The PDK used here is IHP SG13G2 with a modified .lib file: the timing, capacitance and power values were changed, while the .lef, .gds and wire RC files are unchanged. All results below are for the modified .lib, and differ from what the original PDK gives.

### src/rtl/signed_mult_ctrl.sv
// signed_mult_ctrl: sequencer for a shift-add sign-magnitude multiplier datapath.
// Holds the operands, strobes the datapath and forms the signed 16-bit result.
module signed_mult_ctrl #(
    parameter int MAX_ITER = 8
) (
    input  logic        clk,
    input  logic        rst_n,
    input  logic        start,
    input  logic        abort,
    input  logic [7:0]  a_in,
    input  logic [7:0]  b_in,
    output logic [7:0]  mplier,
    output logic [7:0]  mcand,
    output logic        load,
    output logic        psel,
    output logic        reg_en,
    output logic        shift_en,
    input  logic        zflag,
    input  logic [14:0] product,
    input  logic        sign,
    output logic [15:0] result,
    output logic        busy,
    output logic        done,
    output logic        err
);
    localparam int CW = $clog2(MAX_ITER + 1);
    typedef enum logic [2:0] {IDLE, LOAD, ADD, SHIFT, DONE} state_t;
    state_t        r_state;
    logic [CW-1:0] r_cnt;
    logic [7:0]    r_mplier, r_mcand;
    logic [15:0]   r_result;
    logic          r_load, r_psel, r_reg_en, r_shift_en, r_busy, r_done, r_err;
    logic [15:0]   w_mag;
    logic          w_timeout;
    assign w_mag     = {1'b0, product};
    assign w_timeout = r_cnt == CW'(MAX_ITER);
    assign mplier    = r_mplier;
    assign mcand     = r_mcand;
    assign load      = r_load;
    assign psel      = r_psel;
    assign reg_en    = r_reg_en;
    assign shift_en  = r_shift_en;
    assign result    = r_result;
    assign busy      = r_busy;
    assign done      = r_done;
    assign err       = r_err;
    // Strobes are registered alongside the state they belong to.
    always_ff @(posedge clk or negedge rst_n) begin
        if (!rst_n) begin
            r_state    <= IDLE;
            r_cnt      <= '0;
            r_mplier   <= '0;
            r_mcand    <= '0;
            r_result   <= '0;
            r_load     <= 1'b0;
            r_psel     <= 1'b0;
            r_reg_en   <= 1'b0;
            r_shift_en <= 1'b0;
            r_busy     <= 1'b0;
            r_done     <= 1'b0;
            r_err      <= 1'b0;
        end else begin
            r_load     <= 1'b0;
            r_psel     <= 1'b0;
            r_reg_en   <= 1'b0;
            r_shift_en <= 1'b0;
            r_busy     <= 1'b0;
            r_done     <= 1'b0;
            if (abort) begin
                r_state <= IDLE;
            end else begin
                case (r_state)
                    LOAD: begin
                        r_state  <= ADD;
                        r_reg_en <= 1'b1;
                        r_psel   <= 1'b1;
                        r_busy   <= 1'b1;
                    end
                    ADD: begin
                        if (zflag || w_timeout) begin
                            r_state  <= DONE;
                            r_done   <= 1'b1;
                            r_err    <= !zflag;
                            r_result <= sign ? -w_mag : w_mag;
                        end else begin
                            r_state    <= SHIFT;
                            r_shift_en <= 1'b1;
                            r_busy     <= 1'b1;
                        end
                    end
                    SHIFT: begin
                        r_state  <= ADD;
                        r_cnt    <= r_cnt + CW'(1);
                        r_reg_en <= 1'b1;
                        r_psel   <= 1'b1;
                        r_busy   <= 1'b1;
                    end
                    default: begin
                        if (start) begin
                            r_state  <= LOAD;
                            r_mplier <= a_in;
                            r_mcand  <= b_in;
                            r_cnt    <= '0;
                            r_err    <= 1'b0;
                            r_load   <= 1'b1;
                            r_reg_en <= 1'b1;
                            r_busy   <= 1'b1;
                        end else begin
                            r_state <= IDLE;
                        end
                    end
                endcase
            end
        end
    end
endmodule
### config.mk
export PLATFORM = ihp-sg13g2
export DESIGN_NAME = signed_mult_ctrl
export DESIGN_NICKNAME = d
export VERILOG_FILES = /design/src/rtl/signed_mult_ctrl.sv
export SDC_FILE = /design/constraint.sdc
export NUM_CORES = 1
export LEC_CHECK = 0
export BUFFER_PORTS_ARGS = -buffer_cell sg13g2_buf_2
export CAP_MARGIN = 25
export CORE_ASPECT_RATIO = 0.9
export CORE_MARGIN = 20
export CORE_UTILIZATION = 50
export DETAILED_ROUTE_END_ITERATION = 10
export GPL_TIMING_DRIVEN = 1
export LIB_FILES = /design/modified/sg13g2_stdcell_typ_1p20V_25C.lib
export PLACE_DENSITY_LB_ADDON = 0.3
export SLEW_MARGIN = 15
export SYNTH_ARGS = -nofsm -noshare
export SYNTH_HDL_FRONTEND = slang
export SYNTH_SLANG_ARGS = --single-unit
### constraint.sdc
create_clock -name clk -period 1.92 [get_ports clk]
set_input_delay 0.192 -clock clk [delete_from_list [all_inputs] [get_ports clk]]
set_output_delay 0.192 -clock clk [all_outputs]
set_load 0.005 [all_outputs]
### ihp-sg13g2_excerpts/config.mk
# Excerpt of ihp-sg13g2/config.mk
# A value set with ?= is a default, which the design's own settings replace.
export DONT_USE_CELLS += \
sg13g2_lgcp_1 \
sg13g2_sighold \
sg13g2_slgcp_1 \
sg13g2_dfrbp_2
export CORE_MARGIN ?= 17.5
export PLACE_DENSITY ?= 0.65
export MIN_ROUTING_LAYER    ?= Metal2
export MAX_ROUTING_LAYER    ?= Metal5
### ihp-sg13g2_excerpts/tech.lef
# Excerpt of ihp-sg13g2/lef/sg13g2_tech.lef
LAYER Metal2
  TYPE ROUTING ;
  DIRECTION VERTICAL ;
  PITCH 0.48 ;
  WIDTH 0.20 ;
END Metal2
LAYER Metal3
  TYPE ROUTING ;
  DIRECTION HORIZONTAL ;
  PITCH 0.42 ;
  WIDTH 0.20 ;
END Metal3
LAYER Metal4
  TYPE ROUTING ;
  DIRECTION VERTICAL ;
  PITCH 0.48 ;
  WIDTH 0.20 ;
END Metal4
LAYER Metal5
  TYPE ROUTING ;
  DIRECTION HORIZONTAL ;
  PITCH 0.42 ;
  WIDTH 0.20 ;
END Metal5
# Excerpt of ihp-sg13g2/lef/sg13g2_stdcell.lef
SITE CoreSite
  CLASS CORE ;
  SIZE 0.48 BY 3.78 ;
END CoreSite
### ihp-sg13g2_excerpts/setRC.tcl
# Excerpt of ihp-sg13g2/setRC.tcl
# Resistance in kohm and capacitance in pF, per um of wire. Final timing uses extracted values instead.
set_layer_rc -layer Metal2 -resistance 2.53519E-03 -capacitance 1.69121E-04
set_layer_rc -layer Metal3 -resistance 1.54329E-03 -capacitance 1.82832E-04
set_layer_rc -layer Metal4 -resistance 6.31424E-04 -capacitance 1.66454E-04
set_layer_rc -layer Metal5 -resistance 6.84051E-04 -capacitance 8.57431E-05
set_wire_rc -signal -resistance 2.07259E-03 -capacitance 1.73072E-04
set_wire_rc -clock -resistance 2.48603E-03 -capacitance 1.44812E-04
### ihp-sg13g2_excerpts/modified/cells.lib
/* modified .lib: these are not the original PDK's values */
/* An excerpt, not the whole library; the values are the modified ones that the flow read. Cells:
   for some kinds of gate, the type with the most instances after synthesis (run 1). Some cells of
   the worst setup path after layout (run 1) are included. Delay tables are given for some arcs of
   that path, cut to the rows and columns near its slews and loads. Where several tables fit an
   arc's edges, the slowest sets its delay; tables that set no delay on this path are left out. The
   other tables are samples, cut to their first index points. Other cells, attributes and tables are
   omitted. */
/* /design/modified/sg13g2_stdcell_typ_1p20V_25C.lib (modified) */
library (sg13g2_stdcell_typ_1p20V_25C) {
  delay_model : table_lookup;
  capacitive_load_unit (1,pf);
  leakage_power_unit : "1pW";
  time_unit : "1ns";
  voltage_unit : "1V";
  nom_voltage : 1.2;
  power_lut_template (POWER_7x7ds1) {
    variable_1 : input_transition_time;
    variable_2 : total_output_net_capacitance;
  }
  lu_table_template (TIMING_DELAY_7x7ds1) {
    variable_1 : input_net_transition;
    variable_2 : total_output_net_capacitance;
  }
  power_lut_template (passive_POWER_7x1ds1) {
    variable_1 : input_transition_time;
  }
  cell (sg13g2_a21oi_1) {
    area : 9.072;
    cell_leakage_power : 108.753;
    pin (Y) {
      direction : "output";
      function : "!((A1*A2)+B1)";
      timing () {
        related_pin : "B1";
        timing_sense : negative_unate;
        timing_type : combinational;
        when : "(A1 * !A2)";
        cell_rise (TIMING_DELAY_7x7ds1) {
          index_1 ("0.0186, 0.0966");
          index_2 ("0.001, 0.0234");
          values ( \
            "0.0539872, 0.217016", \
            "0.0871985, 0.260005" \
          );
        }
      }
    }
    pin (A1) {
      direction : "input";
      capacitance : 0.00316462;
      rise_capacitance : 0.00313522;
      fall_capacitance : 0.00319402;
    }
    pin (A2) {
      direction : "input";
      capacitance : 0.00320196;
      rise_capacitance : 0.00325061;
      fall_capacitance : 0.00315332;
    }
    pin (B1) {
      direction : "input";
      capacitance : 0.0030222;
      rise_capacitance : 0.00309624;
      fall_capacitance : 0.00294818;
    }
  }
  cell (sg13g2_buf_1) {
    area : 7.2576;
    pin (X) {
      direction : "output";
      function : "A";
      timing () {
        related_pin : "A";
        timing_sense : positive_unate;
        timing_type : combinational;
        cell_rise (TIMING_DELAY_7x7ds1) {
          index_1 ("0.174, 0.3294");
          index_2 ("0.0234, 0.039");
          values ( \
            "0.344974, 0.432973", \
            "0.409462, 0.497296" \
          );
        }
      }
    }
    pin (A) {
      direction : "input";
      capacitance : 0.00221812;
      rise_capacitance : 0.00224688;
      fall_capacitance : 0.00218937;
    }
  }
  cell (sg13g2_buf_4) {
    area : 14.5152;
    cell_leakage_power : 360.969;
    pin (X) {
      direction : "output";
      function : "A";
    }
    pin (A) {
      direction : "input";
      capacitance : 0.00362811;
      rise_capacitance : 0.00378202;
      fall_capacitance : 0.00347421;
    }
  }
  cell (sg13g2_dfrbpq_1) {
    area : 48.9888;
    cell_leakage_power : 393.097;
    pin (Q) {
      direction : "output";
      function : "IQ";
      timing () {
        related_pin : "CLK";
        timing_sense : non_unate;
        timing_type : rising_edge;
        cell_rise (TIMING_DELAY_7x7ds1) {
          index_1 ("0.0186, 0.0966, 0.174");
          index_2 ("0.001, 0.0234, 0.039");
          values ( \
            "0.186011, 0.263652, 0.315198", \
            "0.230721, 0.309045, 0.360729", \
            "0.261267, 0.339448, 0.391118" \
          );
        }
      }
    }
    pin (CLK) {
      direction : "input";
      capacitance : 0.00210496;
      rise_capacitance : 0.00225671;
      fall_capacitance : 0.00192791;
      internal_power () {
        rise_power (passive_POWER_7x1ds1) {
          index_1 ("0.0186, 0.0966, 0.174");
          values ( \
            "0.0082851, 0.00799537, 0.00801517" \
          );
        }
      }
    }
    pin (D) {
      direction : "input";
      capacitance : 0.00107891;
      rise_capacitance : 0.00107124;
      fall_capacitance : 0.00108659;
    }
    pin (RESET_B) {
      direction : "input";
      capacitance : 0.00386586;
      rise_capacitance : 0.00387341;
      fall_capacitance : 0.00385957;
    }
    ff (IQ,IQN) {
      clear : "RESET_B'";
      clocked_on : "CLK";
      next_state : "D";
    }
  }
  cell (sg13g2_inv_1) {
    area : 5.4432;
    cell_leakage_power : 69.9336;
    pin (Y) {
      direction : "output";
      function : "!(A)";
      timing () {
        related_pin : "A";
        timing_sense : negative_unate;
        timing_type : combinational;
        cell_rise (TIMING_DELAY_7x7ds1) {
          index_1 ("0.0186, 0.0966");
          index_2 ("0.001, 0.0234, 0.039");
          values ( \
            "0.0287906, 0.118856, 0.179392", \
            "0.0557668, 0.178331, 0.241279" \
          );
        }
      }
    }
    pin (A) {
      direction : "input";
      capacitance : 0.00243733;
      rise_capacitance : 0.00248132;
      fall_capacitance : 0.00239335;
    }
  }
  cell (sg13g2_mux2_1) {
    area : 18.144;
    cell_leakage_power : 251.266;
    pin (X) {
      direction : "output";
      function : "(!S*A0)+(S*A1)";
      timing () {
        related_pin : "A0";
        timing_sense : positive_unate;
        timing_type : combinational;
        cell_rise (TIMING_DELAY_7x7ds1) {
          index_1 ("0.0186, 0.0966");
          index_2 ("0.001, 0.0234, 0.039");
          values ( \
            "0.100314, 0.189982, 0.246345", \
            "0.145406, 0.235497, 0.291982" \
          );
        }
      }
    }
    pin (A0) {
      direction : "input";
      capacitance : 0.00255811;
      rise_capacitance : 0.00259717;
      fall_capacitance : 0.00251903;
    }
    pin (A1) {
      direction : "input";
      capacitance : 0.00265384;
      rise_capacitance : 0.00269275;
      fall_capacitance : 0.00261493;
    }
    pin (S) {
      direction : "input";
      capacitance : 0.00464629;
      rise_capacitance : 0.00468886;
      fall_capacitance : 0.00460371;
    }
  }
  cell (sg13g2_nand2_1) {
    area : 7.2576;
    cell_leakage_power : 66.6214;
    pin (Y) {
      direction : "output";
      function : "!(A*B)";
      timing () {
        related_pin : "B";
        timing_sense : negative_unate;
        timing_type : combinational;
        cell_fall (TIMING_DELAY_7x7ds1) {
          index_1 ("0.174, 0.3294");
          index_2 ("0.001, 0.0234");
          values ( \
            "0.097642, 0.259194", \
            "0.12188, 0.326814" \
          );
        }
      }
    }
    pin (A) {
      direction : "input";
      capacitance : 0.00204901;
      rise_capacitance : 0.00207862;
      fall_capacitance : 0.0020194;
    }
    pin (B) {
      direction : "input";
      capacitance : 0.00211447;
      rise_capacitance : 0.00219818;
      fall_capacitance : 0.00203074;
    }
  }
  cell (sg13g2_nand2b_1) {
    area : 9.072;
    pin (Y) {
      direction : "output";
      function : "!(!A_N*B)";
      timing () {
        related_pin : "A_N";
        timing_sense : positive_unate;
        timing_type : combinational;
        cell_rise (TIMING_DELAY_7x7ds1) {
          index_1 ("0.0966, 0.174");
          index_2 ("0.0234, 0.039");
          values ( \
            "0.19996, 0.257655", \
            "0.228522, 0.286126" \
          );
        }
      }
    }
    pin (A_N) {
      direction : "input";
      capacitance : 0.00159195;
      rise_capacitance : 0.00161319;
      fall_capacitance : 0.0015707;
    }
    pin (B) {
      direction : "input";
      capacitance : 0.00214801;
      rise_capacitance : 0.00223203;
      fall_capacitance : 0.002064;
    }
  }
  cell (sg13g2_nor2b_1) {
    area : 9.072;
    cell_leakage_power : 175.848;
    pin (Y) {
      direction : "output";
      function : "!(A+!B_N)";
      timing () {
        related_pin : "A";
        timing_sense : negative_unate;
        timing_type : combinational;
        cell_rise (TIMING_DELAY_7x7ds1) {
          index_1 ("0.0186, 0.0966");
          index_2 ("0.001, 0.0234, 0.039");
          values ( \
            "0.0621667, 0.295835, 0.454531", \
            "0.102527, 0.357914, 0.516812" \
          );
        }
      }
    }
    pin (A) {
      direction : "input";
      capacitance : 0.00216338;
      rise_capacitance : 0.00221806;
      fall_capacitance : 0.00210869;
    }
    pin (B_N) {
      direction : "input";
      capacitance : 0.00167679;
      rise_capacitance : 0.00169914;
      fall_capacitance : 0.00165445;
    }
  }
  cell (sg13g2_o21ai_1) {
    area : 9.072;
    cell_leakage_power : 92.4472;
    pin (Y) {
      direction : "output";
      function : "!((A1+A2)*B1)";
      timing () {
        related_pin : "B1";
        timing_sense : negative_unate;
        timing_type : combinational;
        when : "(!A1 * A2)";
        cell_rise (TIMING_DELAY_7x7ds1) {
          index_1 ("0.0186, 0.0966, 0.174");
          index_2 ("0.001, 0.0234");
          values ( \
            "0.0385306, 0.152679", \
            "0.0734882, 0.216466", \
            "0.0918931, 0.269672" \
          );
        }
      }
      internal_power () {
        related_pin : "B1";
        rise_power (POWER_7x7ds1) {
          index_1 ("0.0186, 0.0966");
          index_2 ("0.001, 0.0234, 0.039");
          values ( \
            "0.0014327, 0.00186716, 0.00186071", \
            "0.00130295, 0.00166749, 0.00170045" \
          );
        }
      }
    }
    pin (A1) {
      direction : "input";
      capacitance : 0.00246123;
      rise_capacitance : 0.00252885;
      fall_capacitance : 0.00239361;
    }
    pin (A2) {
      direction : "input";
      capacitance : 0.00243864;
      rise_capacitance : 0.0025751;
      fall_capacitance : 0.00230217;
    }
    pin (B1) {
      direction : "input";
      capacitance : 0.00234303;
      rise_capacitance : 0.00240872;
      fall_capacitance : 0.00227734;
    }
  }
  cell (sg13g2_or2_1) {
    area : 9.072;
    cell_leakage_power : 78.1286;
    pin (X) {
      direction : "output";
      function : "(A+B)";
      timing () {
        related_pin : "A";
        timing_sense : positive_unate;
        timing_type : combinational;
        cell_rise (TIMING_DELAY_7x7ds1) {
          index_1 ("0.0186, 0.0966, 0.174");
          index_2 ("0.001, 0.0234");
          values ( \
            "0.0941324, 0.204309", \
            "0.156196, 0.267247", \
            "0.19622, 0.308723" \
          );
        }
      }
    }
    pin (A) {
      direction : "input";
      capacitance : 0.00222187;
      rise_capacitance : 0.00221337;
      fall_capacitance : 0.00223037;
    }
    pin (B) {
      direction : "input";
      capacitance : 0.00206741;
      rise_capacitance : 0.00211406;
      fall_capacitance : 0.00202074;
    }
  }
  cell (sg13g2_xor2_1) {
    area : 14.5152;
    cell_leakage_power : 219.932;
    pin (X) {
      direction : "output";
      function : "(A^B)";
      timing () {
        related_pin : "A";
        timing_sense : non_unate;
        timing_type : combinational;
        cell_rise (TIMING_DELAY_7x7ds1) {
          index_1 ("0.0186, 0.0966, 0.174");
          index_2 ("0.001, 0.0234");
          values ( \
            "0.0886766, 0.287907", \
            "0.131883, 0.337888", \
            "0.158324, 0.379961" \
          );
        }
      }
      internal_power () {
        related_pin : "B";
        rise_power (POWER_7x7ds1) {
          index_1 ("0.0186, 0.0966");
          index_2 ("0.001, 0.0234, 0.039");
          values ( \
            "0.00630832, 0.00593661, 0.00574444", \
            "0.00568967, 0.00564039, 0.00551623" \
          );
        }
      }
    }
    pin (A) {
      direction : "input";
      capacitance : 0.00488348;
      rise_capacitance : 0.0049416;
      fall_capacitance : 0.00482535;
    }
    pin (B) {
      direction : "input";
      capacitance : 0.00436527;
      rise_capacitance : 0.00443425;
      fall_capacitance : 0.00429628;
    }
  }
}
The following results are with the modified .lib, not the original.
Use of the excerpt's cells after synthesis (run 1)

Instances and area:

| cell type        | count | area (um^2) |
|---|---|---|
| dfrbpq_1         | 45    | 2204.5 |
| o21ai_1          | 31    | 281.2 |
| nand2_1          | 25    | 181.4 |
| xor2_1           | 13    | 188.7 |
| mux2_1           | 10    | 181.4 |
| nand2b_1         | 8     | 72.6 |
| a21oi_1          | 6     | 54.4 |
| inv_1            | 6     | 32.7 |
| buf_4            | 4     | 58.1 |
| nor2b_1          | 4     | 36.3 |
| or2_1            | 4     | 36.3 |
| buf_1            | 1     | 7.3 |
| other types (18) | 30    | 448.2 |
| all cells        | 187   | 3783.0 |

Slew, load and delay along the final worst setup path (run 1)

Extracted parasitics: loads include the wires, and delays are computed at the effective capacitance, not at the whole load.

Path kind: input-to-reg
Input arrival: 0.1920 ns

Arcs:

| cell type     | arc    | edge in and out | wire delay to the input (ns) | input transition (ns) | output load (pF) | cell delay (ns) |
|---|---|---|---|---|---|---|
| dlygate4sd3_1 | A->X   | fall->fall      | 0.0000                       | 0.0000                | 0.0032           | 0.7195 |
| buf_2         | A->X   | fall->fall      | 0.0000                       | 0.0755                | 0.0094           | 0.1998 |
| a21oi_1       | B1->Y  | fall->rise      | 0.0002                       | 0.0581                | 0.0134           | 0.1634 |
| nand2b_1      | A_N->Y | rise->rise      | 0.0001                       | 0.1654                | 0.0368           | 0.2740 |
| buf_1         | A->X   | rise->rise      | 0.0012                       | 0.2136                | 0.0257           | 0.3742 |
| nand2_1       | B->Y   | rise->fall      | 0.0003                       | 0.2258                | 0.0034           | 0.1244 |
| o21ai_1       | B1->Y  | fall->rise      | 0.0000                       | 0.0736                | 0.0017           | 0.0674 |

Arrival time: 2.1166 ns
Data required time: 2.2584 ns
Path slack: 0.1418 ns

The following results are with the modified .lib, not the original.
==> results of run 1 <==
[worst paths after layout]
check,start,to
max in group asynchronous,rst_n,mcand[5]
min,product[4],result[4]
max reg2reg,r_cnt[3],result[10]
min in group asynchronous,rst_n,r_state[1]
min reg2reg,result[4],result[4]
max,zflag,result[7]
[what timing repair did]
action / 4_1_cts / 5_1_grt
hold buffers: 17 / 1
endpoints found under the hold margin: 17 / 1
endpoints found under the setup margin: 0 / 0
[critical path, delay by kind of cell]
family                 cells  cell delay, ns
AO/OA/AOI/OAI              2            0.23
buffers and inverters      3            1.29
AND/OR/NAND/NOR            2            0.39
[cells in the final DEF, fill, tap and decap left out, types with 6 or more instances in the layout]
cell type | Yosys | routed
a21oi_1 | 6 | 6
buf_1 | 1 | 20
buf_2 | 1 | 76
buf_4 | 4 | 9
dfrbpq_1 | 45 | 45
dlygate4sd3_1 | 0 | 18
inv_1 | 6 | 6
mux2_1 | 10 | 10
mux2_2 | 7 | 7
nand2_1 | 25 | 25
nand2b_1 | 8 | 8
o21ai_1 | 31 | 31
xor2_1 | 13 | 13
[layout make-up]
cell class	count	area share
clock buffers	12	0.0310
multi-input cells	128	0.285
repair buffers	112	0.230
flip-flops and latches	45	0.448
inverters	6	0.00663
[synthesized netlist by cell type, drive strengths merged]
cell,number,area [sq um]
dfrbpq,45,2200
o21ai,31,281
nand2,26,192
mux2,17,321
xor2,13,189
buf,8,143
nand2b,8,72.6
a21oi,6,54.4
inv,6,32.7
nor3,5,52.6
or2,5,47.2
nor2,4,36.3
nor2b,4,36.3
nand3b,2,25.4
nor4,2,32.7
or3,2,27.2
nand3,1,9.07
nand4,1,10.9
xnor2,1,14.5
[layer usage]
layer   vias up  part of all wire  routed length, um
Metal1      896                 -                  -
Metal2      719              0.54               4050
Metal3       12              0.45               3340
Metal4        0            0.0054                 40
Metal5        -                 0                  0
[flip-flops by register name, summed over array words and instances (netlist names)]
register / count
result: 16
mcand: 8
mplier: 8
r_cnt: 4
r_state: 2
busy: 1
done: 1
err: 1
load: 1
psel: 1
reg_en: 1
shift_en: 1
[where the power goes]
part           switching [mW]  internal, mW
logic                   0.159         0.300
registers              0.0648          1.16
clock network           0.165         0.262
[through the flow]
stage                     utilization  instance area (sq um)  setup WS (ns)
after floorplan                     -                   3780          0.480
after global placement          0.618                   4480          0.243
after detailed placement        0.618                   4480          0.186
after CTS                       0.678                   4910          0.157
after global routing            0.680                   4920         0.0143
final                           0.680                   4920          0.142
[cell families after synthesis]
group / count (synthesis) / synth area share
XOR/XNOR: 14 / 0.0537
multiplexers: 17 / 0.0849
AO/OA/AOI/OAI: 37 / 0.0887
buffers and inverters: 14 / 0.0465
flip-flops: 45 / 0.583
AND/OR/NAND/NOR: 60 / 0.143
==> impl_metrics.toml, run 1 <==
[outcome]
status = "finished clean"

[sta]
fin_crit_sh = 0.926
rsz0062_at_grt = "no"
worstMarginPinSlew_ns = 0.494
finalSetupViolCount = 0
fin_crit_ns = 1.78
slew_headroom = 0.803
fin_worst_skew_ns = 0.00639
fmax_mhz = 562
hold_viol_final = 0
drv_slew = 0
drv_fanout = 0
tns_ns = 0
hold_ws_ns = 0.0494

[critical_path]
ff2ff_path_depth = 5
rrSetupSlack_ns = 0.25
end_kind = "register"
worstPathRequired_ns = 2.26
cpPeakStageDelay_ns = 0.72
crit_path_start_kind = "primary input"
slowest_stage = "dlygate4sd3_1"
critPathKind = "in2reg"
path_cells = "dlygate4sd3_1, buf_2, a21oi_1, nand2b_1, buf_1, nand2_1, o21ai_1"
crit_arrival_ns = 2.12
crit_fanout = 8

[synth]
syn_inst = 187
yosysWarnings = 1
ys_ff_latch = 45
synth_area_per_cell_sq_um = 20.2
yosys.cell_types.count = 30
synth_nets = 224
netlist_area_sq_mm = 0.00378
ys_seq_area_frac = 0.583

[grt]
grt-busiest-layer = "Metal2"
grt_util_metal4 = 0
antenna_found_initial = 0
grt_pass1_wl_mm = 11.4
grt_start_max_net_pins = 9
gr-usage-metal3 = 0.103
first_global_vias = 1704
grt_usage = 0.0643
grt_overflow = 0
use_metal2 = 0.160

[floorplanning]
tapCellCount = 0
initial_core_util = 0.523
fp-row-count = 21
die_h_um = 123
io_pins = 76
core-area_sq_mm = 0.00724
die_area_sq_mm = 0.0161
die_x_um = 132

[clocking]
clock_latency_ns = 0.50
h-tree-depth = 3
root_buffer = "buf_4"
cts_resized = 0
cts_tree = "built"
numClockSinks = 45
cts_buffers = 9
path_clk_slew_ns = 0.08
cts_buffer_depth = 2
cts_setup_buffers = 0

[cells_and_area]
multi_input_area_sq_mm = 0.00140
syn_to_final_growth_pct = 30.1
fin_nets = 339
drive_gt1_frac = 0.330
fin_cells = 303
diodes = 0
n_fill_cell = 352
final-seq-area_sq_mm = 0.00220

[route]
drt_wl_total_mm = 7.43
vias = 1627
drc = 0
ant_nets = 0
viasPerCell = 5.37
drtIter0Drc = 50
first_pass_iters = 4
wl_per_cell_um = 24.5

[placed_design]
dp_hpwl_mm = 5.55
placed_cells = 273
gp_congestion = 0.560
place.port_buffers = 75

[power_and_ir_drop]
power_density_mw_per_mm2 = 428
finalPower_mw = 2.11
power_leakage_nw = 212
ir_drop_mv = 3.11

[min_path]
hp-class = "in2reg"
whs_path_depth = 3

[job]
maxCapViolCount = 0
(Power assumes the default switching activity.)
==> inputs of run 2 (changes only) <==
- ABC_AREA: unset -> 1
The following results are with the modified .lib, not the original.
==> run 2 against run 1 <==
Compared with the run above: non-clock buffer count grew 3; first-iteration DRC count up 28%; critical path type is now reg2reg; largest cell class unchanged; clock power about the same; largest power group unchanged.
==> impl_metrics.toml, run 2 <==
[route]
wl_metal2_mm = 3.90
drtIter0Drc = 64
route.metal3.wl_mm = 3.26
wl_metal4_um = 27
wl_per_cell_um = 22.4
drt_wl_total_mm = 7.18
drc = 0
vias = 1645
viasPerCell = 5.14
first_pass_iters = 4
ant_nets = 0

[placed_design]
gp_congestion = 0.577
placed_cells = 291
dp_hpwl_mm = 5.74
place.port_buffers = 75

[job]
maxCapViolCount = 0

[clocking]
h-tree-depth = 3
cts_buffer_depth = 2
cts_tree = "built"
numClockSinks = 45
cts_buffers = 9
path_clk_slew_ns = 0.09
cts_setup_buffers = 0
cts_resized = 0
root_buffer = "buf_4"
clock_latency_ns = 0.51

[cells_and_area]
final-seq-area_sq_mm = 0.00220
largest_register_ffs = 16
drive_gt1_frac = 0.288
fin_cells = 320
final_common_cell = "buf_2"
syn_to_final_growth_pct = 33.7
n_fill_cell = 300
fin_nets = 356
diodes = 0
final_cell_mix = "buf_2, dfrbpq_1, nand2_1, buf_1, inv_1"
final_util = 0.723
multi_input_area_sq_mm = 0.00132

[power_and_ir_drop]
seqPwrFrac = 0.579
p_comb_frac = 0.218
power_density_mw_per_mm2 = 425
p_int_mw = 1.71
power_leakage_nw = 183
switchingPower_uw = 388
ir_drop_mv = 3.79
clkPwrFrac = 0.203
swShare = 0.185

[grt]
grt_start_max_net_pins = 9
grt_pass1_wl_mm = 11.4
grt_overflow = 0
grt_usage = 0.0665
first_global_vias = 1808
antenna_found_initial = 0

[sta]
fin_worst_skew_ns = 0.00550
hold_ws_ns = 0.0460
slew_headroom = 0.818
hold_viol_final = 0
rsz0062_at_grt = "no"
drv_fanout = 0
fmax_mhz = 602
finalSetupViolCount = 0
drv_slew = 0
tns_ns = 0
fin_crit_ns = 1.66
worstMarginPinSlew_ns = 0.456
fin_crit_sh = 0.866

[floorplanning]
die_x_um = 131
tapCellCount = 0
fp-row-count = 20
io_pins = 76
die_area_sq_mm = 0.0159
die_h_um = 122
core-area_sq_mm = 0.00682
initial_core_util = 0.541

[outcome]
status = "finished clean"

[synth]
syn_inst = 199
ys_ff_latch = 45
ys_seq_area_frac = 0.597
yosys.cell_types.count = 23
synth_largest_area_cell = "dfrbpq_1"
synth_area_per_cell_sq_um = 18.5
yosys_most_used_dff = "dfrbpq_1"
netlist_top_cells_count = "dfrbpq_1, nand2_1, inv_1, mux2_1, nor2_1"
ys_top_cells_by_area = "dfrbpq_1, mux2_1, nand2_1, a21oi_1, o21ai_1"
synth_nets = 236
post-synth-top-count-cell = "dfrbpq_1"
yosysWarnings = 1
netlist_area_sq_mm = 0.00369
synth_top_area_frac = 0.597

[critical_path]
cpPeakStageDelay_ns = 0.29
critPathKind = "reg2reg"
crit_fanout = 7
path_cells = "inv_1, nand2_1, nor3_1, nand2_1, buf_1, buf_1, o21ai_1"
worstPathRequired_ns = 2.28
crit_arrival_ns = 2.02
slowest_stage = "buf_1"
end_kind = "register"
crit_path_start_kind = "register"

[min_path]
hp-class = "in2async"
run 2: cell count changes after synthesis, sizes merged, moves of 3 or more:
cell    previous run  this run
nand3              1         9
inv                6        21
xnor2              1         8
xor2              13         3
or2                5         0
o21ai             31        13
nand2             26        29
a21oi              6        14
nor2               4        16
nand2b             8         5
run 2: repair_timing:
action / CTS / global route
endpoints found under the setup margin: 0 / 0
hold endpoints to repair: 18 / 0
hold buffers: 17 / 0
run 2: path summary, 6_finish.rpt:
path / cells past startpoint / startpoint / endpoint / slack [ns]
worst min register to register: 2 / result[15] / result[15] / 0.38
worst max register to register: 7 / done / result[2] / 0.26
max in group asynchronous: 3 / rst_n / result[11] / 1.19
worst min-delay path: 1 / rst_n / r_cnt[0] / 0.05
min in group clk: 3 / product[14] / result[15] / 0.05
worst max-delay path: 7 / done / result[2] / 0.26
run 2: power by group through the flow:
| stage | clock, mW | sequential [mW] | combinational, mW |
|---|---|---|---|
| finish | 0.426 | 1.21 | 0.457 |
| global route | 0.466 | 1.23 | 0.508 |
| CTS | 0.438 | 1.22 | 0.467 |
| detailed placement | 0 | 1.24 | 0.437 |
| global placement | 0 | 1.23 | 0.429 |
| floorplan | 0 | 1.23 | 0.145 |
run 2: worst max-delay path, delay by kind of cell (launching register included):
family	cells	cell delay, ns
compound gates	1	0.14
simple gates	3	0.50
buf+inv	3	0.62
flops	1	0.24
run 2: layout make-up:
| type | count | share of cell area |
|---|---|---|
| clock buffer | 12 | 0.0309 |
| inverter | 21 | 0.0235 |
| multi-input combinational | 127 | 0.267 |
| sequential | 45 | 0.447 |
| timing repair buffer | 115 | 0.232 |
run 2: logic make-up after synthesis:
group,after synthesis,synth area share
XOR/XNOR,11,0.0433
buffers and inverters,27,0.0462
flip-flops,45,0.597
AND/OR/NAND/NOR,71,0.158
multiplexers,18,0.0890
AO/OA/AOI/OAI,27,0.0664
run 2: through the flow:
stage          total power, mW  setup WS [ns]  area [sq um]
2_1_floorplan             1.38          0.352          3690
3_3_place_gp              1.66         0.0260          4500
3_5_place_dp              1.67       -0.00480          4500
4_1_cts                   2.12          0.238          4930
5_1_grt                   2.20         0.0222          4930
6_report                  2.10          0.258          4930
run 2: routing by layer:
metal | track usage | share of wire | up-vias
Metal1 | - | - | 927
Metal2 | 0.168 | 0.54 | 714
Metal3 | 0.107 | 0.45 | 4
Metal4 | 0 | 0.0038 | 0
Metal5 | 0 | 0 | -
